This run uses the ASAP7 PDK with modified .lib files. The gates' delay, capacitance and power values were changed, so the results differ from those of the original ASAP7. The other PDK files (.lef, .gds, wire RC) are unchanged.

`src/rtl/approx_rc_adder_pipe.sv`:
```
// Two-stage approximate ripple-carry adder with exact reference,
// per-sample absolute error and saturating error/sample accumulators.
module approx_rc_adder_pipe #(
    parameter int WIDTH       = 16,
    parameter int APPROX_BITS = 8,
    parameter int ACC_W       = 32,
    parameter int CNT_W       = 16
) (
    input  logic             clk,
    input  logic             rst,
    input  logic             in_valid,
    output logic             in_ready,
    input  logic [WIDTH-1:0] in1,
    input  logic [WIDTH-1:0] in2,
    input  logic             mode,
    input  logic             acc_clear,
    output logic             out_valid,
    input  logic             out_ready,
    output logic [WIDTH:0]   out_sum,
    output logic [WIDTH:0]   out_err,
    output logic [ACC_W-1:0] err_acc,
    output logic [CNT_W-1:0] sample_cnt
);

    localparam int SW = ((ACC_W > WIDTH + 1) ? ACC_W : WIDTH + 1) + 1;
    localparam int CW = CNT_W + 1;

    logic             s1_v;
    logic [WIDTH-1:0] s1_lo;
    logic             s1_c;
    logic [WIDTH-1:0] s1_a;
    logic [WIDTH-1:0] s1_b;
    logic             s1_mode;
    logic [WIDTH:0]   s1_exact;
    logic             s2_v;

    logic s1_adv;
    logic s2_adv;
    logic xfer;

    assign s2_adv    = ~s2_v | out_ready;
    assign s1_adv    = ~s1_v | s2_adv;
    assign in_ready  = s1_adv & ~rst;
    assign out_valid = s2_v;
    assign xfer      = s2_v & out_ready;

    // Low segment: approximate cells unless mode forces exact ones.
    // Upper operand bits are kept masked so stage 2 adds only them.
    logic [WIDTH-1:0] lo_c_sum;
    logic [WIDTH-1:0] hi_a;
    logic [WIDTH-1:0] hi_b;
    logic             lo_c;

    always_comb begin
        lo_c     = 1'b0;
        lo_c_sum = '0;
        hi_a     = '0;
        hi_b     = '0;
        for (int i = 0; i < WIDTH; i++) begin
            if (i < APPROX_BITS) begin
                if (mode) begin
                    lo_c_sum[i] = in1[i] ^ in2[i] ^ lo_c;
                    lo_c = (in1[i] & in2[i]) |
                           (lo_c & (in1[i] ^ in2[i]));
                end else begin
                    lo_c_sum[i] = in1[i] & ~lo_c;
                    lo_c = 1'b1;
                end
            end else begin
                hi_a[i] = in1[i];
                hi_b[i] = in2[i];
            end
        end
    end

    logic [WIDTH:0] sum_c;
    logic [WIDTH:0] err_c;

    always_comb begin
        sum_c = ({1'b0, s1_a} + {1'b0, s1_b} +
                 ((WIDTH + 1)'(s1_c) << APPROX_BITS)) |
                {1'b0, s1_lo};
        if (s1_mode)
            err_c = '0;
        else if (sum_c > s1_exact)
            err_c = sum_c - s1_exact;
        else
            err_c = s1_exact - sum_c;
    end

    logic [SW-1:0]    acc_base;
    logic [SW-1:0]    acc_next;
    logic [ACC_W-1:0] acc_sat;
    logic [CW-1:0]    cnt_base;
    logic [CW-1:0]    cnt_next;
    logic [CNT_W-1:0] cnt_sat;

    // A clear coinciding with a transfer restarts from that sample.
    always_comb begin
        acc_base = acc_clear ? '0 : SW'(err_acc);
        acc_next = acc_base + (xfer ? SW'(out_err) : '0);
        if (acc_next > SW'({ACC_W{1'b1}}))
            acc_sat = '1;
        else
            acc_sat = acc_next[ACC_W-1:0];
        cnt_base = acc_clear ? '0 : CW'(sample_cnt);
        cnt_next = cnt_base + CW'(xfer);
        if (cnt_next[CNT_W])
            cnt_sat = '1;
        else
            cnt_sat = cnt_next[CNT_W-1:0];
    end

    always_ff @(posedge clk) begin
        if (rst) begin
            s1_v       <= 1'b0;
            s1_lo      <= '0;
            s1_c       <= 1'b0;
            s1_a       <= '0;
            s1_b       <= '0;
            s1_mode    <= 1'b0;
            s1_exact   <= '0;
            s2_v       <= 1'b0;
            out_sum    <= '0;
            out_err    <= '0;
            err_acc    <= '0;
            sample_cnt <= '0;
        end else begin
            if (s1_adv) begin
                s1_v <= in_valid;
                if (in_valid) begin
                    s1_lo    <= lo_c_sum;
                    s1_c     <= lo_c;
                    s1_a     <= hi_a;
                    s1_b     <= hi_b;
                    s1_mode  <= mode;
                    s1_exact <= {1'b0, in1} + {1'b0, in2};
                end
            end
            if (s2_adv) begin
                s2_v <= s1_v;
                if (s1_v) begin
                    out_sum <= sum_c;
                    out_err <= err_c;
                end
            end
            err_acc    <= acc_sat;
            sample_cnt <= cnt_sat;
        end
    end

endmodule
```
`config.mk`:
```
export PLATFORM = asap7
export DESIGN_NAME = approx_rc_adder_pipe
export DESIGN_NICKNAME = d
export VERILOG_FILES = /design/src/rtl/approx_rc_adder_pipe.sv
export SDC_FILE = /design/constraint.sdc
export NUM_CORES = 1
export LEC_CHECK = 0
export ABC_AREA = 1
export BC_NLDM_LIB_FILES = /design/modified/asap7sc7p5t_AO_RVT_FF_nldm_211120.lib /design/modified/asap7sc7p5t_INVBUF_RVT_FF_nldm_220122.lib /design/modified/asap7sc7p5t_OA_RVT_FF_nldm_211120.lib /design/modified/asap7sc7p5t_SIMPLE_RVT_FF_nldm_211120.lib /design/modified/asap7sc7p5t_SEQ_RVT_FF_nldm_220123.lib
export BUFFER_PORTS_ARGS = -buffer_cell BUFx3_ASAP7_75t_R
export CORE_UTILIZATION = 55
export CORNER = BC
export DETAILED_ROUTE_END_ITERATION = 12
export GPL_TIMING_DRIVEN = 0
export PLACE_DENSITY_LB_ADDON = 0.05
export SLEW_MARGIN = 10
export SYNTH_ARGS = -nofsm -noshare
export SYNTH_HDL_FRONTEND = slang
export SYNTH_SLANG_ARGS = --single-unit
```
`constraint.sdc`:
```
# times in ps, capacitances in fF
create_clock -name clk -period 477 [get_ports clk]
set_input_delay 23.85 -clock clk [delete_from_list [all_inputs] [get_ports clk]]
set_output_delay 23.85 -clock clk [all_outputs]
set_load 1 [all_outputs]
```
`asap7_excerpts/config.mk`:
```
# From asap7/config.mk (excerpt)
# A value set with ?= is a default, which the design's own settings replace.
export DONT_USE_CELLS          = *x1p*_ASAP7* *xp*_ASAP7*
export DONT_USE_CELLS          += SDF* ICG*
export IO_PLACER_H             ?= M4
export IO_PLACER_V             ?= M5
export PLACE_DENSITY ?= 0.60
export MIN_ROUTING_LAYER       ?= M2
export MIN_CLK_ROUTING_LAYER   ?= M4
export MAX_ROUTING_LAYER       ?= M7
```
`asap7_excerpts/tech.lef`:
```
# From asap7/lef/asap7_tech_1x_201209.lef (excerpt)
LAYER M2
  TYPE ROUTING ;
  DIRECTION HORIZONTAL ;
  WIDTH 0.018 ;
  PITCH 0.045 0.036 ;
END M2
LAYER M3
  TYPE ROUTING ;
  DIRECTION VERTICAL ;
  PITCH 0.036 ;
  WIDTH 0.018 ;
END M3
LAYER M4
  TYPE ROUTING ;
  DIRECTION HORIZONTAL ;
  PITCH 0.048 ;
  WIDTH 0.024 ;
END M4
LAYER M5
  TYPE ROUTING ;
  DIRECTION VERTICAL ;
  PITCH 0.048 ;
  WIDTH 0.024 ;
END M5
LAYER M6
  TYPE ROUTING ;
  DIRECTION HORIZONTAL ;
  PITCH 0.064 ;
  WIDTH 0.032 ;
END M6
LAYER M7
  TYPE ROUTING ;
  DIRECTION VERTICAL ;
  PITCH 0.064 ;
  WIDTH 0.032 ;
  TYPE ROUTING ;
  DIRECTION VERTICAL ;
END M7
# From asap7/lef/asap7sc7p5t_28_R_1x_220121a.lef (excerpt)
SITE asap7sc7p5t
  CLASS CORE ;
  SIZE 0.054 BY 0.270 ;
END asap7sc7p5t
```
`asap7_excerpts/setRC.tcl`:
```
# From asap7/setRC.tcl (excerpt)
# kohm/um and fF/um, for estimates until the routed wires are extracted.
set_layer_rc -layer M2 -resistance 4.62311E-02 -capacitance 1.84542E-01
set_layer_rc -layer M3 -resistance 3.63251E-02 -capacitance 1.53955E-01
set_layer_rc -layer M4 -resistance 2.03083E-02 -capacitance 1.89434E-01
set_layer_rc -layer M5 -resistance 1.93005E-02 -capacitance 1.71593E-01
set_layer_rc -layer M6 -resistance 1.18619E-02 -capacitance 1.76146E-01
set_layer_rc -layer M7 -resistance 1.25311E-02 -capacitance 1.47030E-01
set_wire_rc -signal -resistance 3.23151E-02 -capacitance 1.73323E-01
set_wire_rc -clock -resistance 5.13971E-02 -capacitance 1.44549E-01
```
`asap7_excerpts/modified/cells.lib`:
```
/* Modified .lib (not the original ASAP7 values) */
/* An excerpt, not the whole library; the values are the modified ones that the flow read. It holds,
   for a selection of cell families, the type with the most total area after synthesis (run 1). Some
   cells of the worst setup path after layout (run 1) are included. Delay tables are given for some
   arcs of that path, cut to the rows and columns near its slews and loads. Where several tables fit
   an arc's edges, the slowest sets its delay; tables that set no delay on this path are left out.
   Further tables are examples, with their first few index points only. Units and nominal
   conditions, the same in each file, are given once. Everything else is left out. */
/* /design/modified/asap7sc7p5t_AO_RVT_FF_nldm_211120.lib (modified) */
library (asap7sc7p5t_AO_RVT_FF_nldm_211120) {
  delay_model : table_lookup;
  capacitive_load_unit (1,ff);
  leakage_power_unit : "1pW";
  time_unit : "1ps";
  voltage_unit : "1V";
  nom_voltage : 0.77;
  lu_table_template (delay_template_7x7_x1) {
    variable_1 : input_net_transition;
    variable_2 : total_output_net_capacitance;
  }
  cell (AO21x1_ASAP7_75t_R) {
    area : 0.08748;
    leakage_power () {
      value : 133.685;
    }
    pin (Y) {
      direction : output;
      function : "(A1 * A2) + (B)";
      timing () {
        related_pin : "A1";
        timing_sense : positive_unate;
        timing_type : combinational;
        cell_rise (delay_template_7x7_x1) {
          index_1 ("5, 10, 20");
          index_2 ("0.72, 1.44");
          values ( \
            "18.7044, 22.1549", \
            "20.0362, 23.4924", \
            "22.2412, 25.7607" \
          );
        }
      }
    }
    pin (A1) {
      direction : input;
      capacitance : 0.644808;
    }
    pin (A2) {
      direction : input;
      capacitance : 0.65954;
    }
    pin (B) {
      direction : input;
      capacitance : 0.659842;
    }
  }
}
/* /design/modified/asap7sc7p5t_INVBUF_RVT_FF_nldm_220122.lib (modified) */
library (asap7sc7p5t_INVBUF_RVT_FF_nldm_211120) {
  lu_table_template (delay_template_7x7_x1) {
    variable_1 : input_net_transition;
    variable_2 : total_output_net_capacitance;
  }
  cell (BUFx2_ASAP7_75t_R) {
    area : 0.0729;
    leakage_power () {
      value : 114.812;
    }
    pin (Y) {
      direction : output;
      function : "A";
    }
    pin (A) {
      direction : input;
      capacitance : 0.519338;
    }
  }
  cell (BUFx6f_ASAP7_75t_R) {
    area : 0.1458;
    pin (Y) {
      direction : output;
      function : "A";
      timing () {
        related_pin : "A";
        timing_sense : positive_unate;
        timing_type : combinational;
        cell_fall (delay_template_7x7_x1) {
          index_1 ("20, 40");
          index_2 ("5.76, 11.52");
          values ( \
            "25.3186, 29.113", \
            "31.626, 35.5964" \
          );
        }
      }
    }
    pin (A) {
      direction : input;
      capacitance : 1.19984;
    }
  }
  cell (INVx1_ASAP7_75t_R) {
    area : 0.04374;
    leakage_power () {
      value : 71.7556;
    }
    pin (Y) {
      direction : output;
      function : "!A";
      timing () {
        related_pin : "A";
        timing_sense : negative_unate;
        timing_type : combinational;
        cell_fall (delay_template_7x7_x1) {
          index_1 ("5, 10, 20");
          index_2 ("1.44, 2.88, 5.76");
          values ( \
            "6.57015, 10.0212, 16.8912", \
            "8.17481, 11.7108, 18.5138", \
            "10.465, 14.7897, 21.8867" \
          );
        }
      }
    }
    pin (A) {
      direction : input;
      capacitance : 0.813622;
    }
  }
}
/* /design/modified/asap7sc7p5t_OA_RVT_FF_nldm_211120.lib (modified) */
library (asap7sc7p5t_OA_RVT_FF_nldm_211120) {
  lu_table_template (delay_template_7x7_x1) {
    variable_1 : input_net_transition;
    variable_2 : total_output_net_capacitance;
  }
  power_lut_template (power_template_7x7_x1) {
    variable_1 : input_transition_time;
    variable_2 : total_output_net_capacitance;
  }
  cell (OAI21x1_ASAP7_75t_R) {
    area : 0.11664;
    leakage_power () {
      value : 115.384;
    }
    pin (Y) {
      direction : output;
      function : "(!A1 * !A2) + (!B)";
      timing () {
        related_pin : "A2";
        timing_sense : negative_unate;
        timing_type : combinational;
        cell_fall (delay_template_7x7_x1) {
          index_1 ("10, 20");
          index_2 ("5.76, 11.52");
          values ( \
            "15.9429, 26.4915", \
            "17.8104, 28.3655" \
          );
        }
      }
      internal_power () {
        related_pin : "B";
        when : "(!A1 * A2)";
        rise_power (power_template_7x7_x1) {
          index_1 ("5, 10, 20");
          index_2 ("0.72, 1.44");
          values ( \
            "0.65008, 0.66265", \
            "0.63502, 0.642605", \
            "0.6352, 0.640957" \
          );
        }
      }
    }
    pin (A1) {
      direction : input;
      capacitance : 1.1029;
    }
    pin (A2) {
      direction : input;
      capacitance : 0.960239;
    }
    pin (B) {
      direction : input;
      capacitance : 1.22721;
    }
  }
}
/* /design/modified/asap7sc7p5t_SIMPLE_RVT_FF_nldm_211120.lib (modified) */
library (asap7sc7p5t_SIMPLE_RVT_FF_nldm_250407) {
  lu_table_template (delay_template_7x7) {
    variable_1 : input_net_transition;
    variable_2 : total_output_net_capacitance;
  }
  power_lut_template (power_template_7x7) {
    variable_1 : input_transition_time;
    variable_2 : total_output_net_capacitance;
  }
  cell (AND2x2_ASAP7_75t_R) {
    area : 0.08748;
    cell_leakage_power : 149.879;
    leakage_power () {
      value : 149.879;
    }
    pin (Y) {
      direction : output;
      function : "(A * B)";
      timing () {
        related_pin : "A";
        timing_sense : positive_unate;
        timing_type : combinational;
        cell_fall (delay_template_7x7) {
          index_1 ("10, 20, 40, 80, 160, 320");
          index_2 ("1.44, 2.88, 5.76");
          values ( \
            "15.6653, 17.8088, 21.4566", \
            "18.8249, 20.9694, 24.6212", \
            "23.8275, 26.0667, 29.7979", \
            "30.913, 33.339, 37.2159", \
            "41.1379, 43.8376, 48.0167", \
            "56.441, 59.5091, 64.1317" \
          );
        }
      }
    }
    pin (A) {
      direction : input;
      capacitance : 0.650356;
    }
    pin (B) {
      direction : input;
      capacitance : 0.663563;
    }
  }
  cell (FAx1_ASAP7_75t_R) {
    area : 0.20412;
    cell_leakage_power : 283.589;
    leakage_power () {
      value : 283.589;
    }
    pin (CON) {
      direction : output;
      function : "(!A * !B) + (!A * !CI) + (!B * !CI)";
      timing () {
        related_pin : "B";
        timing_sense : negative_unate;
        timing_type : combinational;
        when : "(!A * CI)";
        cell_rise (delay_template_7x7) {
          index_1 ("20, 40");
          index_2 ("0.72, 1.44, 2.88, 5.76");
          values ( \
            "25.0444, 30.1037, 39.9708, 59.3074", \
            "31.8449, 37.8235, 48.0886, 67.4934" \
          );
        }
      }
    }
    pin (SN) {
      direction : output;
      function : "(A * B * !CI) + (A * !B * CI) + (!A * B * CI) + (!A * !B * !CI)";
    }
    pin (A) {
      direction : input;
      capacitance : 2.34977;
    }
    pin (B) {
      direction : input;
      capacitance : 2.57828;
    }
    pin (CI) {
      direction : input;
      capacitance : 1.89898;
    }
  }
  cell (NAND2x1_ASAP7_75t_R) {
    area : 0.08748;
    cell_leakage_power : 105.153;
    leakage_power () {
      value : 105.153;
    }
    pin (Y) {
      direction : output;
      function : "(!A) + (!B)";
    }
    pin (A) {
      direction : input;
      capacitance : 1.29478;
    }
    pin (B) {
      direction : input;
      capacitance : 1.29666;
    }
  }
  cell (NAND3x1_ASAP7_75t_R) {
    area : 0.16038;
    pin (Y) {
      direction : output;
      function : "(!A) + (!B) + (!C)";
      timing () {
        related_pin : "C";
        timing_sense : negative_unate;
        timing_type : combinational;
        cell_fall (delay_template_7x7) {
          index_1 ("20, 40");
          index_2 ("1.44, 2.88, 5.76");
          values ( \
            "10.452, 13.6209, 19.5729", \
            "11.8646, 15.3857, 21.8135" \
          );
        }
      }
    }
    pin (A) {
      direction : input;
      capacitance : 1.70482;
    }
    pin (B) {
      direction : input;
      capacitance : 1.65835;
    }
    pin (C) {
      direction : input;
      capacitance : 1.60009;
    }
  }
  cell (NOR2x1_ASAP7_75t_R) {
    area : 0.08748;
    cell_leakage_power : 78.9014;
    leakage_power () {
      value : 78.9014;
    }
    pin (Y) {
      direction : output;
      function : "(!A * !B)";
      timing () {
        related_pin : "A";
        timing_sense : negative_unate;
        timing_type : combinational;
        cell_rise (delay_template_7x7) {
          index_1 ("10, 20");
          index_2 ("0.72, 1.44, 2.88");
          values ( \
            "7.44964, 9.26403, 12.7202", \
            "8.91106, 11.0743, 14.9147" \
          );
        }
      }
      internal_power () {
        related_pin : "B";
        rise_power (power_template_7x7) {
          index_1 ("5, 10, 20");
          index_2 ("0.72, 1.44");
          values ( \
            "0.664366, 0.679719", \
            "0.647295, 0.660028", \
            "0.644279, 0.650739" \
          );
        }
      }
    }
    pin (A) {
      direction : input;
      capacitance : 1.18749;
    }
    pin (B) {
      direction : input;
      capacitance : 1.20357;
    }
  }
  cell (OR2x2_ASAP7_75t_R) {
    area : 0.08748;
    cell_leakage_power : 150.587;
    leakage_power () {
      value : 150.587;
    }
    pin (Y) {
      direction : output;
      function : "(A) + (B)";
      timing () {
        related_pin : "A";
        timing_sense : positive_unate;
        timing_type : combinational;
        cell_rise (delay_template_7x7) {
          index_1 ("5, 10");
          index_2 ("1.44, 2.88");
          values ( \
            "12.9982, 15.1415", \
            "14.4184, 16.5562" \
          );
        }
      }
    }
    pin (A) {
      direction : input;
      capacitance : 0.660237;
    }
    pin (B) {
      direction : input;
      capacitance : 0.657848;
    }
  }
  cell (XOR2x2_ASAP7_75t_R) {
    area : 0.16038;
    cell_leakage_power : 189.264;
    leakage_power () {
      value : 189.264;
    }
    pin (Y) {
      direction : output;
      function : "(A * !B) + (!A * B)";
      timing () {
        related_pin : "A";
        timing_sense : non_unate;
        timing_type : combinational;
        cell_rise (delay_template_7x7) {
          index_1 ("5, 10, 20");
          index_2 ("1.44, 2.88");
          values ( \
            "31.9204, 35.4929", \
            "33.948, 37.5262", \
            "37.4744, 41.0555" \
          );
        }
      }
    }
    pin (A) {
      direction : input;
      capacitance : 0.896243;
    }
    pin (B) {
      direction : input;
      capacitance : 0.973566;
    }
  }
}
/* /design/modified/asap7sc7p5t_SEQ_RVT_FF_nldm_220123.lib (modified) */
library (asap7sc7p5t_SEQ_RVT_FF_nldm_220123) {
  lu_table_template (delay_template_7x7) {
    variable_1 : input_net_transition;
    variable_2 : total_output_net_capacitance;
  }
  power_lut_template (passive_power_template_7x1) {
    variable_1 : input_transition_time;
  }
  cell (DFFHQNx1_ASAP7_75t_R) {
    area : 0.2916;
    leakage_power () {
      value : 215.498;
    }
    pin (QN) {
      direction : output;
      function : "IQN";
      timing () {
        related_pin : "CLK";
        timing_sense : non_unate;
        timing_type : rising_edge;
        cell_fall (delay_template_7x7) {
          index_1 ("10, 20");
          index_2 ("2.88, 5.76");
          values ( \
            "42.2331, 50.9149", \
            "44.8888, 53.5735" \
          );
        }
      }
    }
    pin (CLK) {
      direction : input;
      capacitance : 0.51679;
      internal_power () {
        when : "(!D * !QN)";
        fall_power (passive_power_template_7x1) {
          index_1 ("5, 10, 20");
          values ( \
            "0.919722, 0.912298, 0.905691" \
          );
        }
      }
    }
    pin (D) {
      direction : input;
      capacitance : 0.615136;
    }
    ff (IQN,IQNN) {
      clocked_on : "CLK";
      next_state : "!D";
    }
  }
}
```
(results with the modified .lib)
; ---- The excerpt's cells in the synthesized netlist (run 1)
[synth_cell_usage]
columns = cell, n, total_area_um2
row1 = DFFHQNx1, 127, 37.033
row2 = OAI21x1, 179, 20.879
row3 = NOR2x1, 176, 15.396
row4 = INVx1, 296, 12.947
row5 = NAND2x1, 137, 11.985
row6 = XOR2x2, 55, 8.821
row7 = AND2x2, 90, 7.873
row8 = AO21x1, 73, 6.386
row9 = FAx1, 10, 2.041
row10 = BUFx2, 26, 1.895
row11 = BUFx6f, 7, 1.021
row12 = NAND3x1, 5, 0.802
row13 = OR2x2, 5, 0.437
row14 = other types (29), 257, 29.568
row15 = total, 1443, 157.085

; ---- Worst setup path after layout (run 1), arc by arc
; Loads are pin plus wire capacitance. Wire resistance can move a delay away from a plain table lookup.
[layout_launch]
path_kind = flip-flop to flip-flop
launch_clk_at_ps = 91.0
[layout_arcs]
columns = cell, pins, edges, wire_delay_in_ps, input_transition_ps, load_cap_fF, arc_delay_ps
row1 = DFFHQNx1, CLK->QN, rise->fall, 0.0, 16.4, 4.24, 47.8
row2 = FAx1, B->CON, fall->rise, 0.4, 32.0, 2.38, 41.2
row3 = OAI21x1, B->Y, rise->fall, 0.3, 57.4, 6.25, 28.3
row4 = FAx1, B->CON, fall->rise, 0.7, 39.1, 3.15, 49.5
row5 = FAx1, CON->SN, rise->fall, 0.0, 69.6, 3.02, 38.7
row6 = AND2x2, A->Y, fall->fall, 0.6, 82.2, 4.63, 35.8
row7 = NOR2x1, B->Y, fall->rise, 0.3, 16.8, 5.44, 20.0
row8 = NAND3x1, C->Y, rise->fall, 0.4, 34.4, 3.70, 16.6
row9 = NOR2x1, B->Y, fall->rise, 0.3, 27.3, 2.67, 15.8
row10 = OAI21x1, B->Y, rise->fall, 0.2, 21.4, 1.10, 10.1
row11 = AND2x2, A->Y, fall->fall, 0.1, 11.8, 1.98, 17.0
row12 = OAI21x1, A2->Y, fall->rise, 0.2, 8.3, 1.74, 10.1
row13 = INVx1, A->Y, rise->fall, 0.1, 15.3, 2.30, 11.7
row14 = NOR2x1, A->Y, fall->rise, 0.2, 15.6, 1.04, 9.1
row15 = OAI21x1, A2->Y, rise->fall, 0.1, 10.1, 5.88, 15.5
row16 = BUFx6f, A->Y, fall->fall, 1.6, 30.2, 9.35, 30.4
row17 = AND2x2, A->Y, fall->fall, 1.1, 18.3, 1.03, 17.7
row18 = OAI21x1, A2->Y, fall->rise, 0.1, 6.0, 0.74, 7.3
row19 = AND2x2, A->Y, rise->rise, 0.1, 11.9, 0.68, 13.9
[layout_capture]
arrival_ps = 534.1
required_ps = 555.6
setup_slack_ps = 21.5

(results with the modified .lib)
==> results of run 1 <==
[worst min-delay path: stages]
cell,delay [ps]
BUFx2,15
BUFx3,18
NOR2x1,7
NOR2x1,13
NOR2x1,10
OAI21x1,6
AND2x2,13
[sequential cells by signal (all words and copies together) (netlist names)]
signal and count:
s1_a 8, out_err 17, err_acc 32, s1_v 1
s1_c 1, s1_b 8, out_sum 17, out_valid 1
s1_mode 1, s1_exact 17, sample_cnt 16, s1_lo 8
[routing by layer]
metal / track usage (%) / vias to the layer above / part of all wire, %
M1: - / 4877 / -
M2: 24.9 / 6075 / 41
M6: 0 / 0 / 0
M7: 0 / - / 0
M3: 22.7 / 439 / 50
M5: 2.34 / 0 / 2.1
M4: 2.35 / 75 / 6.8
[power by group through the flow]
stage          logic, uW  clock network (uW)  registers [uW]
3_5_place_dp         646                   0             584
4_1_cts              678                 667             566
6_report             677                 664             566
3_3_place_gp         644                   0             584
2_1_floorplan        556                   0             582
5_1_grt              705                 682             567
[cell type report]
class	instances	area [um^2]	share of cell area, %
inverter	320	14.4	7.90
tap	124	3.62	1.98
clock inverter	9	0.627	0.344
multi-input combinational	947	101	55.1
timing repair buffer	206	16.7	9.18
clock buffer	23	4.34	2.38
buffer	49	5.07	2.78
sequential	127	37.0	20.3
[cells in the mapped netlist, types with 2 or more instances]
| library cell | instances | area [um^2] |
|---|---|---|
| OA21x2 | 50 | 5.10 |
| NAND3x1 | 5 | 0.802 |
| BUFx6f | 7 | 1.02 |
| OA211x2 | 31 | 3.62 |
| XOR2x2 | 55 | 8.82 |
| NOR2x1 | 176 | 15.4 |
| NOR3x1 | 9 | 1.44 |
| AND3x1 | 34 | 2.97 |
| BUFx3 | 7 | 0.612 |
| AO21x2 | 4 | 0.408 |
| AO21x1 | 73 | 6.39 |
| NAND2x1 | 137 | 12.0 |
| OR2x2 | 5 | 0.437 |
| OAI21x1 | 179 | 20.9 |
| XNOR2x2 | 27 | 4.33 |
| OR4x2 | 2 | 0.233 |
| AND2x2 | 90 | 7.87 |
| FAx1 | 10 | 2.04 |
| INVx4 | 2 | 0.175 |
| BUFx12f | 3 | 0.787 |
| DFFHQNx1 | 127 | 37.0 |
| OR4x1 | 2 | 0.204 |
| AND4x1 | 7 | 0.714 |
| MAJx2 | 3 | 0.394 |
| AOI21x1 | 13 | 1.52 |
| NAND2x2 | 7 | 1.02 |
| NOR2x2 | 11 | 1.60 |
| BUFx4f | 5 | 0.583 |
| BUFx2 | 26 | 1.90 |
| INVx2 | 22 | 1.28 |
| OR5x1 | 2 | 0.233 |
| OAI22x1 | 5 | 0.729 |
| INVx1 | 296 | 12.9 |
| XOR2x1 | 3 | 0.525 |
[timing repair]
item / CTS / global route
setup buffers: 0 / 0
hold buffers: 85 / 3
hold endpoints to repair: 47 / 2
gates resized for setup: 0 / 0
[cell families (layout without fill, tap and decap cells)]
logic type / count (synthesis) / after routing / share of synthesized area (%)
flip-flops: 127 / 127 / 23.6
adder cells (fa/ha/maj): 13 / 13 / 1.55
AND/OR/NAND/NOR: 490 / 490 / 28.8
XOR/XNOR: 86 / 86 / 8.82
buffers and inverters: 369 / 607 / 12.4
AO/OA/AOI/OAI: 358 / 358 / 24.9
[worst min-delay path by stage]
stage / start / end / slack (ps)
after global placement: in2[15] / s1_b[15]$_SDFFE_PP0P_ / 46
after CTS: in2[8] / s1_b[8]$_SDFFE_PP0P_ / 0.2
after detailed placement: in2[15] / s1_b[15]$_SDFFE_PP0P_ / 46
after global routing: in2[7] / s1_lo[7]$_SDFFE_PP0P_ / 0.8
after floorplan: in_valid / s1_v$_SDFFE_PP0P_ / 26
final: in2[7] / s1_lo[7]$_SDFFE_PP0P_ / 3
[per-stage QoR]
step | power, uW | setup WS, ps | util, % | cells
6_report | 1910 | 21.5 | 64.7 | 1805
5_1_grt | 1950 | 3.88 | 64.7 | 1805
4_1_cts | 1910 | 24.4 | 64.6 | 1802
3_5_place_dp | 1230 | 23.8 | 60.6 | 1685
3_3_place_gp | 1230 | 28.4 | 60.6 | 1685
2_1_floorplan | 1140 | 64.5 | - | 1443
==> results.py, run 1 <==
metrics = {
    "setup_path": {
        "path_delay_family": "simple AND/OR/NAND/NOR gates",
        "cp-endpoint": "out_err[11]$_SDFFE_PP0P_",
        "critPathMaxFanout": 10,
        "slowest_stage": "FAx1",
        "cpMostUsedCell": "OAI21x1",
        "path_cells": "FAx1 > OAI21x1 > FAx1 > AND2x2 > NOR2x1 > NAND3x1 > NOR2x1 > OAI21x1 > AND2x2 > OAI21x1 > INVx1 > NOR2x1 > OAI21x1 > BUFx6f > AND2x2 > OAI21x1 > AND2x2",
        "path_class": "flip-flop to flip-flop",
        "startpoint_type": "flip-flop",
        "cp.arrival_ps": 534,
        "r2r-start": "s1_a[8]$_SDFFE_PP0P_",
        "required_ps": 556,
        "reg2reg_depth": 17,
        "r2r_slack_ps": 21,
        "cp.buffers_inverters": 2,
        "crit_path_max_incr_delay_ps": 88,
        "startpoint": "s1_a[8]$_SDFFE_PP0P_",
        "crit_path_end_kind": "flip-flop",
        "reg2reg_to": "out_err[11]$_SDFFE_PP0P_",
        "critical_path_depth": 17,
    },
    "placement": {
        "port_buffers": 118,
        "hpwlAfterDp_um": 2510,
        "place.gp.congestion": 0.540,
        "placed_cell_area_um2": 171,
    },
    "final_layout": {
        "nNetsFinal": 1716,
        "design_area_um2": 182,
        "drive_gt1_share_pct": 35.6,
        "area_delta_synth_final_pct": 16.1,
        "fill_cells": 1658,
        "antenna_cells": 0,
        "mostFrequentLayoutCells": "INVx1, OAI21x1, NOR2x1",
        "final_common_cell": "INVx1",
    },
    "floorplan": {
        "die_h_um": 18.9,
        "initial_core_util_pct": 55.7,
        "die_area_um2": 357,
        "ioPinCount": 122,
        "core_um2": 282,
        "die_w_um": 18.9,
        "rows": 62,
    },
    "route": {
        "drtIter0Drc": 182,
        "drt_drc_violations_left": 0,
        "wl_um": 3080,
        "wl_m4_um": 210,
        "via_per_inst": 6.35,
        "antenna_left": 0,
        "drt-m2-wl_um": 1260,
        "route.vias.total": 11500,
        "wl_per_cell_um": 1.71,
        "drtPass1Iterations": 3,
        "routed-wl-m3_um": 1550,
    },
    "global_route": {
        "grt_usage_pct": 10.8,
        "grt_pass1_wl_um": 5050,
        "grt_pass1_vias": 10800,
        "grt_max_degree": 17,
        "overflow": 0,
    },
    "sta": {
        "finalSetupTns_ps": 0,
        "slew_violations": 0,
        "period_share_pct": 95.5,
        "skew_ps": 8.78,
        "worstMarginPinSlew_ps": 84.3,
        "final-setup-viol-count": 0,
        "hold_violations": 0,
        "holdWs_ps": 2.68,
        "min_period_ps": 456,
        "max_freq_ghz": 2.20,
        "rsz0062_at_grt": "no",
        "relSlewSlack_pct": 73.7,
    },
    "clock_tree": {
        "clockBufferDepth": 2,
        "htreeDepth": 4,
        "clock_sinks": 127,
        "cts_buffers": 17,
        "cts_tree": "built",
        "clock-root-buffer": "BUFx4",
        "insertion_delay_ps": 92,
        "clk_pin_slew_ps": 16,
    },
    "job": {
        "cap_violations": 0,
    },
    "min_path": {
        "hold_path_class": "input pin to flip-flop",
        "holdPathStages": 7,
    },
    "run_status": {
        "status": "completed",
    },
    "pwr": {
        "combPwrFrac_pct": 35.5,
        "peakVddDrop_uv": 4920,
        "clkPwrFrac_pct": 34.8,
        "p_seq_share_pct": 29.7,
        "internal_power_uw": 1410,
        "leakagePower_uw": 0.181,
        "powerDensity_nw_per_um2": 10500,
        "p_sw_uw": 494,
        "swShare_pct": 25.9,
    },
    "synthesis": {
        "ys_ff_latch": 127,
        "synthCells": 1443,
        "synth_nets": 1491,
        "synth_ff_type": "DFFHQNx1",
        "ys_warn_count": 1,
        "syn_avg_cell_area_um2": 0.109,
        "synth_seq_area_share_pct": 23.6,
        "async_reset_ff_share_pct": 0,
        "synth_cell_types": 42,
        "synth_area_um2": 157,
    },
}
Note: power is estimated with default switching activity, not from simulation.
==> run 2, diff against run 1 <==
Settings changed: ABC_AREA 1 to not set, CORE_UTILIZATION 55 to 45.
(results with the modified .lib)
==> run 2 against run 1 <==
Compared with the run above: the run now ends with setup timing unresolved; clock skew decreased by 1.9 ps; via count decreased by 8.7%; total power increased by 6.2%; sequential power increased by 2%; setup slack got worse by 91 ps.
==> results.py, run 2 <==
metrics = {
    "run_status": {
        "status": "finished, violations left",
        "violations": "setup timing",
    },
    "route": {
        "antenna_left": 0,
        "drtPass1Iterations": 4,
        "drtIter0Drc": 242,
        "route.vias.total": 10500,
        "wl_per_cell_um": 2.12,
        "wl_um": 3180,
        "drt_drc_violations_left": 0,
        "via_per_inst": 6.99,
    },
    "synthesis": {
        "async_reset_ff_share_pct": 0,
        "synthSimpleGateAreaFrac_pct": 21.6,
        "synth_cell_types": 41,
        "synth_area_um2": 139,
        "synth_compound_area_share_pct": 23.9,
        "synth_comb_area_leader": "compound AO/OA/AOI/OAI gates",
        "ys_top_cells_by_count": "INVx1, DFFHQNx1, XNOR2x2, OA21x2, OR3x1",
        "synth_top_area_share_pct": 26.6,
        "ys_ff_latch": 127,
        "synth_ff_type": "DFFHQNx1",
        "synth_xor_xnor_area_share_pct": 14.5,
        "synth_area_leader_cell": "DFFHQNx1",
        "yosys-top-cells-area": "DFFHQNx1, XNOR2x2, OA211x2, OA21x2, INVx1",
        "synth_nets": 1175,
        "yosys.cell_count.top_type": "INVx1",
        "ys_warn_count": 1,
        "synth_seq_area_share_pct": 26.6,
        "synthCells": 1127,
        "synth_adder_area_share_pct": 5.05,
        "syn_avg_cell_area_um2": 0.123,
    },
    "final_layout": {
        "fill_cells": 1763,
        "mostFrequentLayoutCells": "BUFx3, BUFx2, INVx1",
        "area_delta_synth_final_pct": 19.3,
        "fin_util_pct": 54.7,
        "largest_reg_flops": 32,
        "top_register": "err_acc",
        "nNetsFinal": 1405,
        "final_common_cell": "BUFx3",
        "antenna_cells": 0,
        "drive_gt1_share_pct": 52.2,
    },
    "placement": {
        "port_buffers": 117,
        "place.gp.congestion": 0.569,
        "hpwlAfterDp_um": 2510,
    },
    "setup_path": {
        "reg2reg_to": "out_err[2]$_SDFFE_PP0P_",
        "r2r_slack_ps": -70,
        "crit_path_end_kind": "flip-flop",
        "cp.arrival_ps": 621,
        "reg2reg_depth": 18,
        "crit_path_max_incr_delay_ps": 47,
        "path_class": "flip-flop to flip-flop",
        "slowest_stage": "DFFHQNx1",
        "required_ps": 552,
        "critPathMaxFanout": 10,
        "r2r-start": "s1_b[8]$_SDFFE_PP0P_",
        "startpoint_type": "flip-flop",
        "path_cells": "FAx1 > INVx1 > OR2x2 > FAx1 > BUFx3 > XNOR2x2 > INVx2 > AND2x4 > AO32x1 > AOI21x1 > AO211x2 > AO221x1 > BUFx6f > BUFx12f > AND3x1 > AO21x1 > XOR2x1 > AO32x1",
    },
    "clock_tree": {
        "clockBufferDepth": 2,
        "cts_buffers": 17,
        "insertion_delay_ps": 89,
        "clk_pin_slew_ps": 20,
        "clock_sinks": 127,
        "htreeDepth": 4,
        "clock-root-buffer": "BUFx4",
        "cts_tree": "built",
    },
    "job": {
        "cap_violations": 0,
    },
    "pwr": {
        "peakVddDrop_uv": 4750,
        "powerDensity_nw_per_um2": 12200,
        "power_uw": 2030,
        "leakagePower_uw": 0.170,
    },
    "sta": {
        "max_freq_ghz": 1.83,
        "rsz0062_at_grt": "yes",
        "worstMarginPinSlew_ps": 97.8,
        "skew_ps": 6.92,
        "relSlewSlack_pct": 69.4,
        "slew_violations": 0,
        "hold_violations": 0,
        "min_period_ps": 547,
        "final-setup-viol-count": 15,
        "worst_slack_ps": -69.7,
        "period_share_pct": 115,
    },
    "global_route": {
        "grt_usage_pct": 10.1,
        "grt_max_degree": 17,
        "overflow": 0,
        "grt_pass1_vias": 9617,
        "grt_pass1_wl_um": 4920,
    },
    "floorplan": {
        "die_w_um": 19.6,
        "core_um2": 303,
        "die_area_um2": 383,
        "initial_core_util_pct": 45.9,
        "die_h_um": 19.6,
        "rows": 64,
        "ioPinCount": 122,
    },
    "min_path": {
        "min_to": "s1_exact[4]$_SDFFE_PP0P_",
        "hold_start": "in2[4]",
        "holdPathStages": 5,
        "hold_path_class": "input pin to flip-flop",
    },
}
run 2: changes by cell type in the layout (fill, tap and decap cells not counted), sizes merged, moves of 40 or more:
| cell | change |
|---|---|
| INV | -186 |
| NAND2 | -80 |
| XNOR2 | +65 |
| AND2 | -40 |
| OR3 | +63 |
| NOR2 | -140 |
| OR2 | +53 |
| OAI21 | -162 |
run 2: repair_timing:
item	4_1_cts	5_1_grt
setup endpoints to repair	25	25
pin swaps	14	11
setup buffers	15	5
gates resized for setup	7	2
hold buffers	70	3
endpoints found under the hold margin	35	3
cloned	1	0
run 2: layout make-up:
class	count	area [um^2]	area share, %
buffer	72	6.01	3.62
clock buffer	20	4.32	2.60
clock inverter	12	1.04	0.624
inverter	131	5.74	3.46
multi-input combinational	797	90.6	54.6
sequential	127	37.0	22.3
tap	128	3.73	2.25
timing repair buffer	211	17.5	10.5
run 2: how the worst max path moves through the flow:
stage	from	end	slack (ps)	cells past startpoint
detailed placement	s1_c$_SDFFE_PP0P_	out_err[2]$_SDFFE_PP0P_	-110	18
finish	s1_b[8]$_SDFFE_PP0P_	out_err[2]$_SDFFE_PP0P_	-70	18
floorplan	s1_c$_SDFFE_PP0P_	out_err[4]$_SDFFE_PP0P_	-66	18
CTS	s1_b[8]$_SDFFE_PP0P_	out_err[2]$_SDFFE_PP0P_	-68	18
global route	s1_b[8]$_SDFFE_PP0P_	out_err[9]$_SDFFE_PP0P_	-82	18
global placement	s1_c$_SDFFE_PP0P_	out_err[4]$_SDFFE_PP0P_	-111	18
run 2: worst max-delay path, delay by kind of cell (launching register included):
family                   cells  cell delay, ps
AO/OA/AOI/OAI                6             187
buffers and inverters        5              99
adder cells (fa/ha/maj)      2              82
XOR/XNOR                     2              60
AND/OR/NAND/NOR              3              50
flip-flops                   1              47
run 2: metal layers:
metal,global-route usage (%),wire length [um],up-vias
M3,21.2,1590,404
M1,-,-,4242
M2,23.4,1340,5748
M7,0,0,-
M5,2.02,71,0
M4,1.94,178,80
M6,0,0,0
run 2: kinds of logic after synthesis:
kind of cell             count (synthesis)
AND/OR/NAND/NOR                        336
AO/OA/AOI/OAI                          289
buffers and inverters                  203
flip-flops                             127
XOR/XNOR                               124
adder cells (fa/ha/maj)                 48
run 2: report_power, final:
group | internal, uW | switching (uW) | total, uW | leakage [uW]
registers | 549 | 26.1 | 575 | 0.0296
logic | 469 | 275 | 744 | 0.133
clock network | 511 | 195 | 706 | 0.00718
run 2: through the flow:
step / TNS [ps] / worst slack (ps) / cells / instance area [um^2] / hold slack [ps]
after CTS: -886 / -68.1 / 1490 / 165 / 0.283
after detailed placement: -1637 / -110 / 1372 / 153 / 48.7
after global routing: -1141 / -82.0 / 1498 / 166 / 1.61
after floorplan: -885 / -66.2 / 1127 / 139 / 33.5
final: -955 / -69.7 / 1498 / 166 / 3.88
after global placement: -1673 / -111 / 1372 / 153 / 47.9
==> run 3, diff against run 2 <==
--- a/config.mk
+++ b/config.mk
@@ -13,4 +13,5 @@
 export GPL_TIMING_DRIVEN = 0
 export PLACE_DENSITY_LB_ADDON = 0.05
+export SKIP_LAST_GASP = 1
 export SLEW_MARGIN = 10
 export SYNTH_ARGS = -nofsm -noshare
==> constraint.sdc (replaced) <==
# times in ps, capacitances in fF
create_clock -name clk -period 477 [get_ports clk]
set_input_delay 23.85 -clock clk [delete_from_list [all_inputs] [get_ports clk]]
set_output_delay 23.85 -clock clk [all_outputs]
set_load 5 [all_outputs]
(results with the modified .lib)
==> run 3 against run 2 <==
Compared with the run above: the flow still finishes with violations (setup timing); highest routed layer unchanged; largest power group unchanged; sequential share of layout area shrank 0.064 points; non-clock buffer count is 4 higher; critical path type unchanged; clock-buffer cell count decreased by 1; largest cell class unchanged.
==> results.py, run 3 (synthesis results as in run 2) <==
metrics = {
    "final_layout": {
        "fin_cells": 1502,
        "final_common_cell": "BUFx3",
        "design_area_um2": 166,
        "mostFrequentLayoutCells": "BUFx3, BUFx2, INVx1",
        "top_register": "err_acc",
        "largest_reg_flops": 32,
        "area_delta_synth_final_pct": 19.6,
        "nNetsFinal": 1409,
        "drive_gt1_share_pct": 52.3,
        "antenna_cells": 0,
    },
    "global_route": {
        "grt_pass1_wl_um": 4930,
        "grt_usage_pct": 10.1,
        "overflow": 0,
        "grt_max_degree": 17,
        "grt_pass1_vias": 9657,
    },
    "route": {
        "wl_m4_um": 186,
        "drtPass1Iterations": 4,
        "drtIter0Drc": 207,
        "wl_per_cell_um": 2.11,
        "drt-m2-wl_um": 1320,
        "via_per_inst": 6.97,
        "wl_um": 3170,
        "route.vias.total": 10500,
        "routed-wl-m3_um": 1590,
        "antenna_left": 0,
        "drt_drc_violations_left": 0,
    },
    "sta": {
        "worst_slack_ps": -75.8,
        "relSlewSlack_pct": 70.7,
        "final-setup-viol-count": 15,
        "hold_violations": 0,
        "max_freq_ghz": 1.81,
        "rsz0062_at_grt": "yes",
        "period_share_pct": 116,
        "worstMarginPinSlew_ps": 93.7,
        "min_period_ps": 553,
        "slew_violations": 0,
        "skew_ps": 13.4,
    },
    "clock_tree": {
        "clk_pin_slew_ps": 18,
        "insertion_delay_ps": 95,
        "clock_sinks": 127,
        "cts_tree": "built",
        "cts_buffers": 17,
        "htreeDepth": 4,
        "clock-root-buffer": "BUFx4",
        "clockBufferDepth": 2,
    },
    "setup_path": {
        "required_ps": 561,
        "path_cells": "XNOR2x1 > OR2x2 > FAx1 > BUFx3 > BUFx4f > AO21x1 > AO32x1 > AOI21x1 > AO211x2 > AO221x1 > BUFx6f > NAND2x2 > BUFx12f > AO21x1 > XOR2x1 > AO32x1",
        "critPathMaxFanout": 8,
        "cp.arrival_ps": 637,
        "r2r-start": "s1_a[9]$_SDFFE_PP0P_",
        "reg2reg_depth": 16,
        "r2r_slack_ps": -76,
        "crit_path_max_incr_delay_ps": 52,
        "slowest_stage": "DFFHQNx1",
        "startpoint_type": "flip-flop",
        "reg2reg_to": "out_err[4]$_SDFFE_PP0P_",
        "path_class": "flip-flop to flip-flop",
        "crit_path_end_kind": "flip-flop",
    },
    "floorplan": {
        "rows": 64,
        "core_um2": 303,
        "die_w_um": 19.6,
        "ioPinCount": 122,
        "die_h_um": 19.6,
        "die_area_um2": 383,
        "initial_core_util_pct": 45.9,
    },
    "min_path": {
        "min_to": "s1_lo[3]$_SDFFE_PP0P_",
        "hold_path_class": "input pin to flip-flop",
        "hold_start": "in2[3]",
        "holdPathStages": 5,
    },
    "pwr": {
        "powerDensity_nw_per_um2": 12400,
        "combPwrFrac_pct": 37.3,
        "internal_power_uw": 1540,
        "p_seq_share_pct": 27.8,
        "clkPwrFrac_pct": 34.8,
        "swShare_pct": 25.5,
        "p_sw_uw": 527,
        "leakagePower_uw": 0.170,
        "peakVddDrop_uv": 5350,
    },
    "job": {
        "cap_violations": 0,
    },
    "placement": {
        "place_inst": 1372,
        "pre_cts_slack_ps": -114,
        "hpwlAfterDp_um": 2510,
        "port_buffers": 117,
        "place.gp.congestion": 0.572,
        "placed_cell_area_um2": 153,
    },
    "run_status": {
        "status": "finished, violations left",
        "violations": "setup timing",
    },
}
[run 3: cell types whose count changed in the layout (fill, tap and decap cells not counted)]
| cell | previous run | this run |
|---|---|---|
| DFFHQNx1 | 126 | 127 |
| INVx6 | 0 | 1 |
| INVx3 | 3 | 0 |
| BUFx2 | 134 | 137 |
| INVx5 | 4 | 6 |
| AO21x2 | 0 | 1 |
| AO21x1 | 58 | 57 |
| INVx4 | 4 | 5 |
| DFFHQNx2 | 1 | 0 |
[run 3: power by group through the flow]
stage / clock (uW) / combinational (uW) / sequential, uW
finish: 719 / 770 / 574
global route: 736 / 793 / 576
CTS: 721 / 757 / 575
detailed placement: 0 / 683 / 593
global placement: 0 / 682 / 593
floorplan: 0 / 573 / 590
[run 3: metrics by stage]
step / utilization, % / hold WS (ps) / total power, uW / setup TNS (ps)
final: 54.8 / 1.45 / 2060 / -1010
after global routing: 54.8 / 1.37 / 2100 / -1220
after CTS: 54.6 / 1.22 / 2050 / -941
after detailed placement: 50.5 / 49.1 / 1280 / -1692
after global placement: 50.5 / 48.0 / 1280 / -1675
after floorplan: - / 33.5 / 1160 / -884
[run 3: cell type report]
class                      instances  area, um^2
fill                            1753         137
buffer                            72        6.01
clock buffer                      19        4.24
sequential                       127        37.0
tap                              128        3.73
clock inverter                    13        1.22
inverter                         131        5.74
timing repair buffer             215        17.8
multi-input combinational        797        90.6
[run 3: how the worst max path moves through the flow]
stage                              start                       to  depth (start not counted)
floorplan              s1_c$_SDFFE_PP0P_  out_err[4]$_SDFFE_PP0P_                         18
global placement       s1_c$_SDFFE_PP0P_  out_err[4]$_SDFFE_PP0P_                         18
detailed placement     s1_c$_SDFFE_PP0P_  out_err[2]$_SDFFE_PP0P_                         18
CTS                 s1_a[8]$_SDFFE_PP0P_  out_err[2]$_SDFFE_PP0P_                         18
global route           s1_c$_SDFFE_PP0P_  out_err[2]$_SDFFE_PP0P_                         18
finish              s1_a[9]$_SDFFE_PP0P_  out_err[4]$_SDFFE_PP0P_                         16
[run 3: timing repair]
item / 4_1_cts / 5_1_grt
gates resized for setup: 5 / 4
pin swaps: 15 / 14
hold buffers: 77 / 0
setup endpoints to repair: 25 / 27
cloned: 1 / 0
setup buffers: 14 / 6
endpoints found under the hold margin: 37 / 0
[run 3: routing by layer]
| layer | up-vias | global-route usage (%) | share of wire [%] |
|---|---|---|---|
| M3 | 442 | 21.1 | 50 |
| M6 | 0 | 0 | 0 |
| M2 | 5692 | 23.1 | 42 |
| M4 | 90 | 2.25 | 5.9 |
| M7 | - | 0 | 0 |
| M5 | 0 | 2.23 | 2.3 |
| M1 | 4248 | - | - |
[run 3: critical path, delay by kind of cell (launching register included)]
kind,cells,cell delay (ps)
buffers and inverters,4,102
adders and majority gates,1,46
DFF,1,52
AOI/OAI and AO/OA,7,231
and+or+nand+nor,2,36
xor gates and xnor gates,2,66
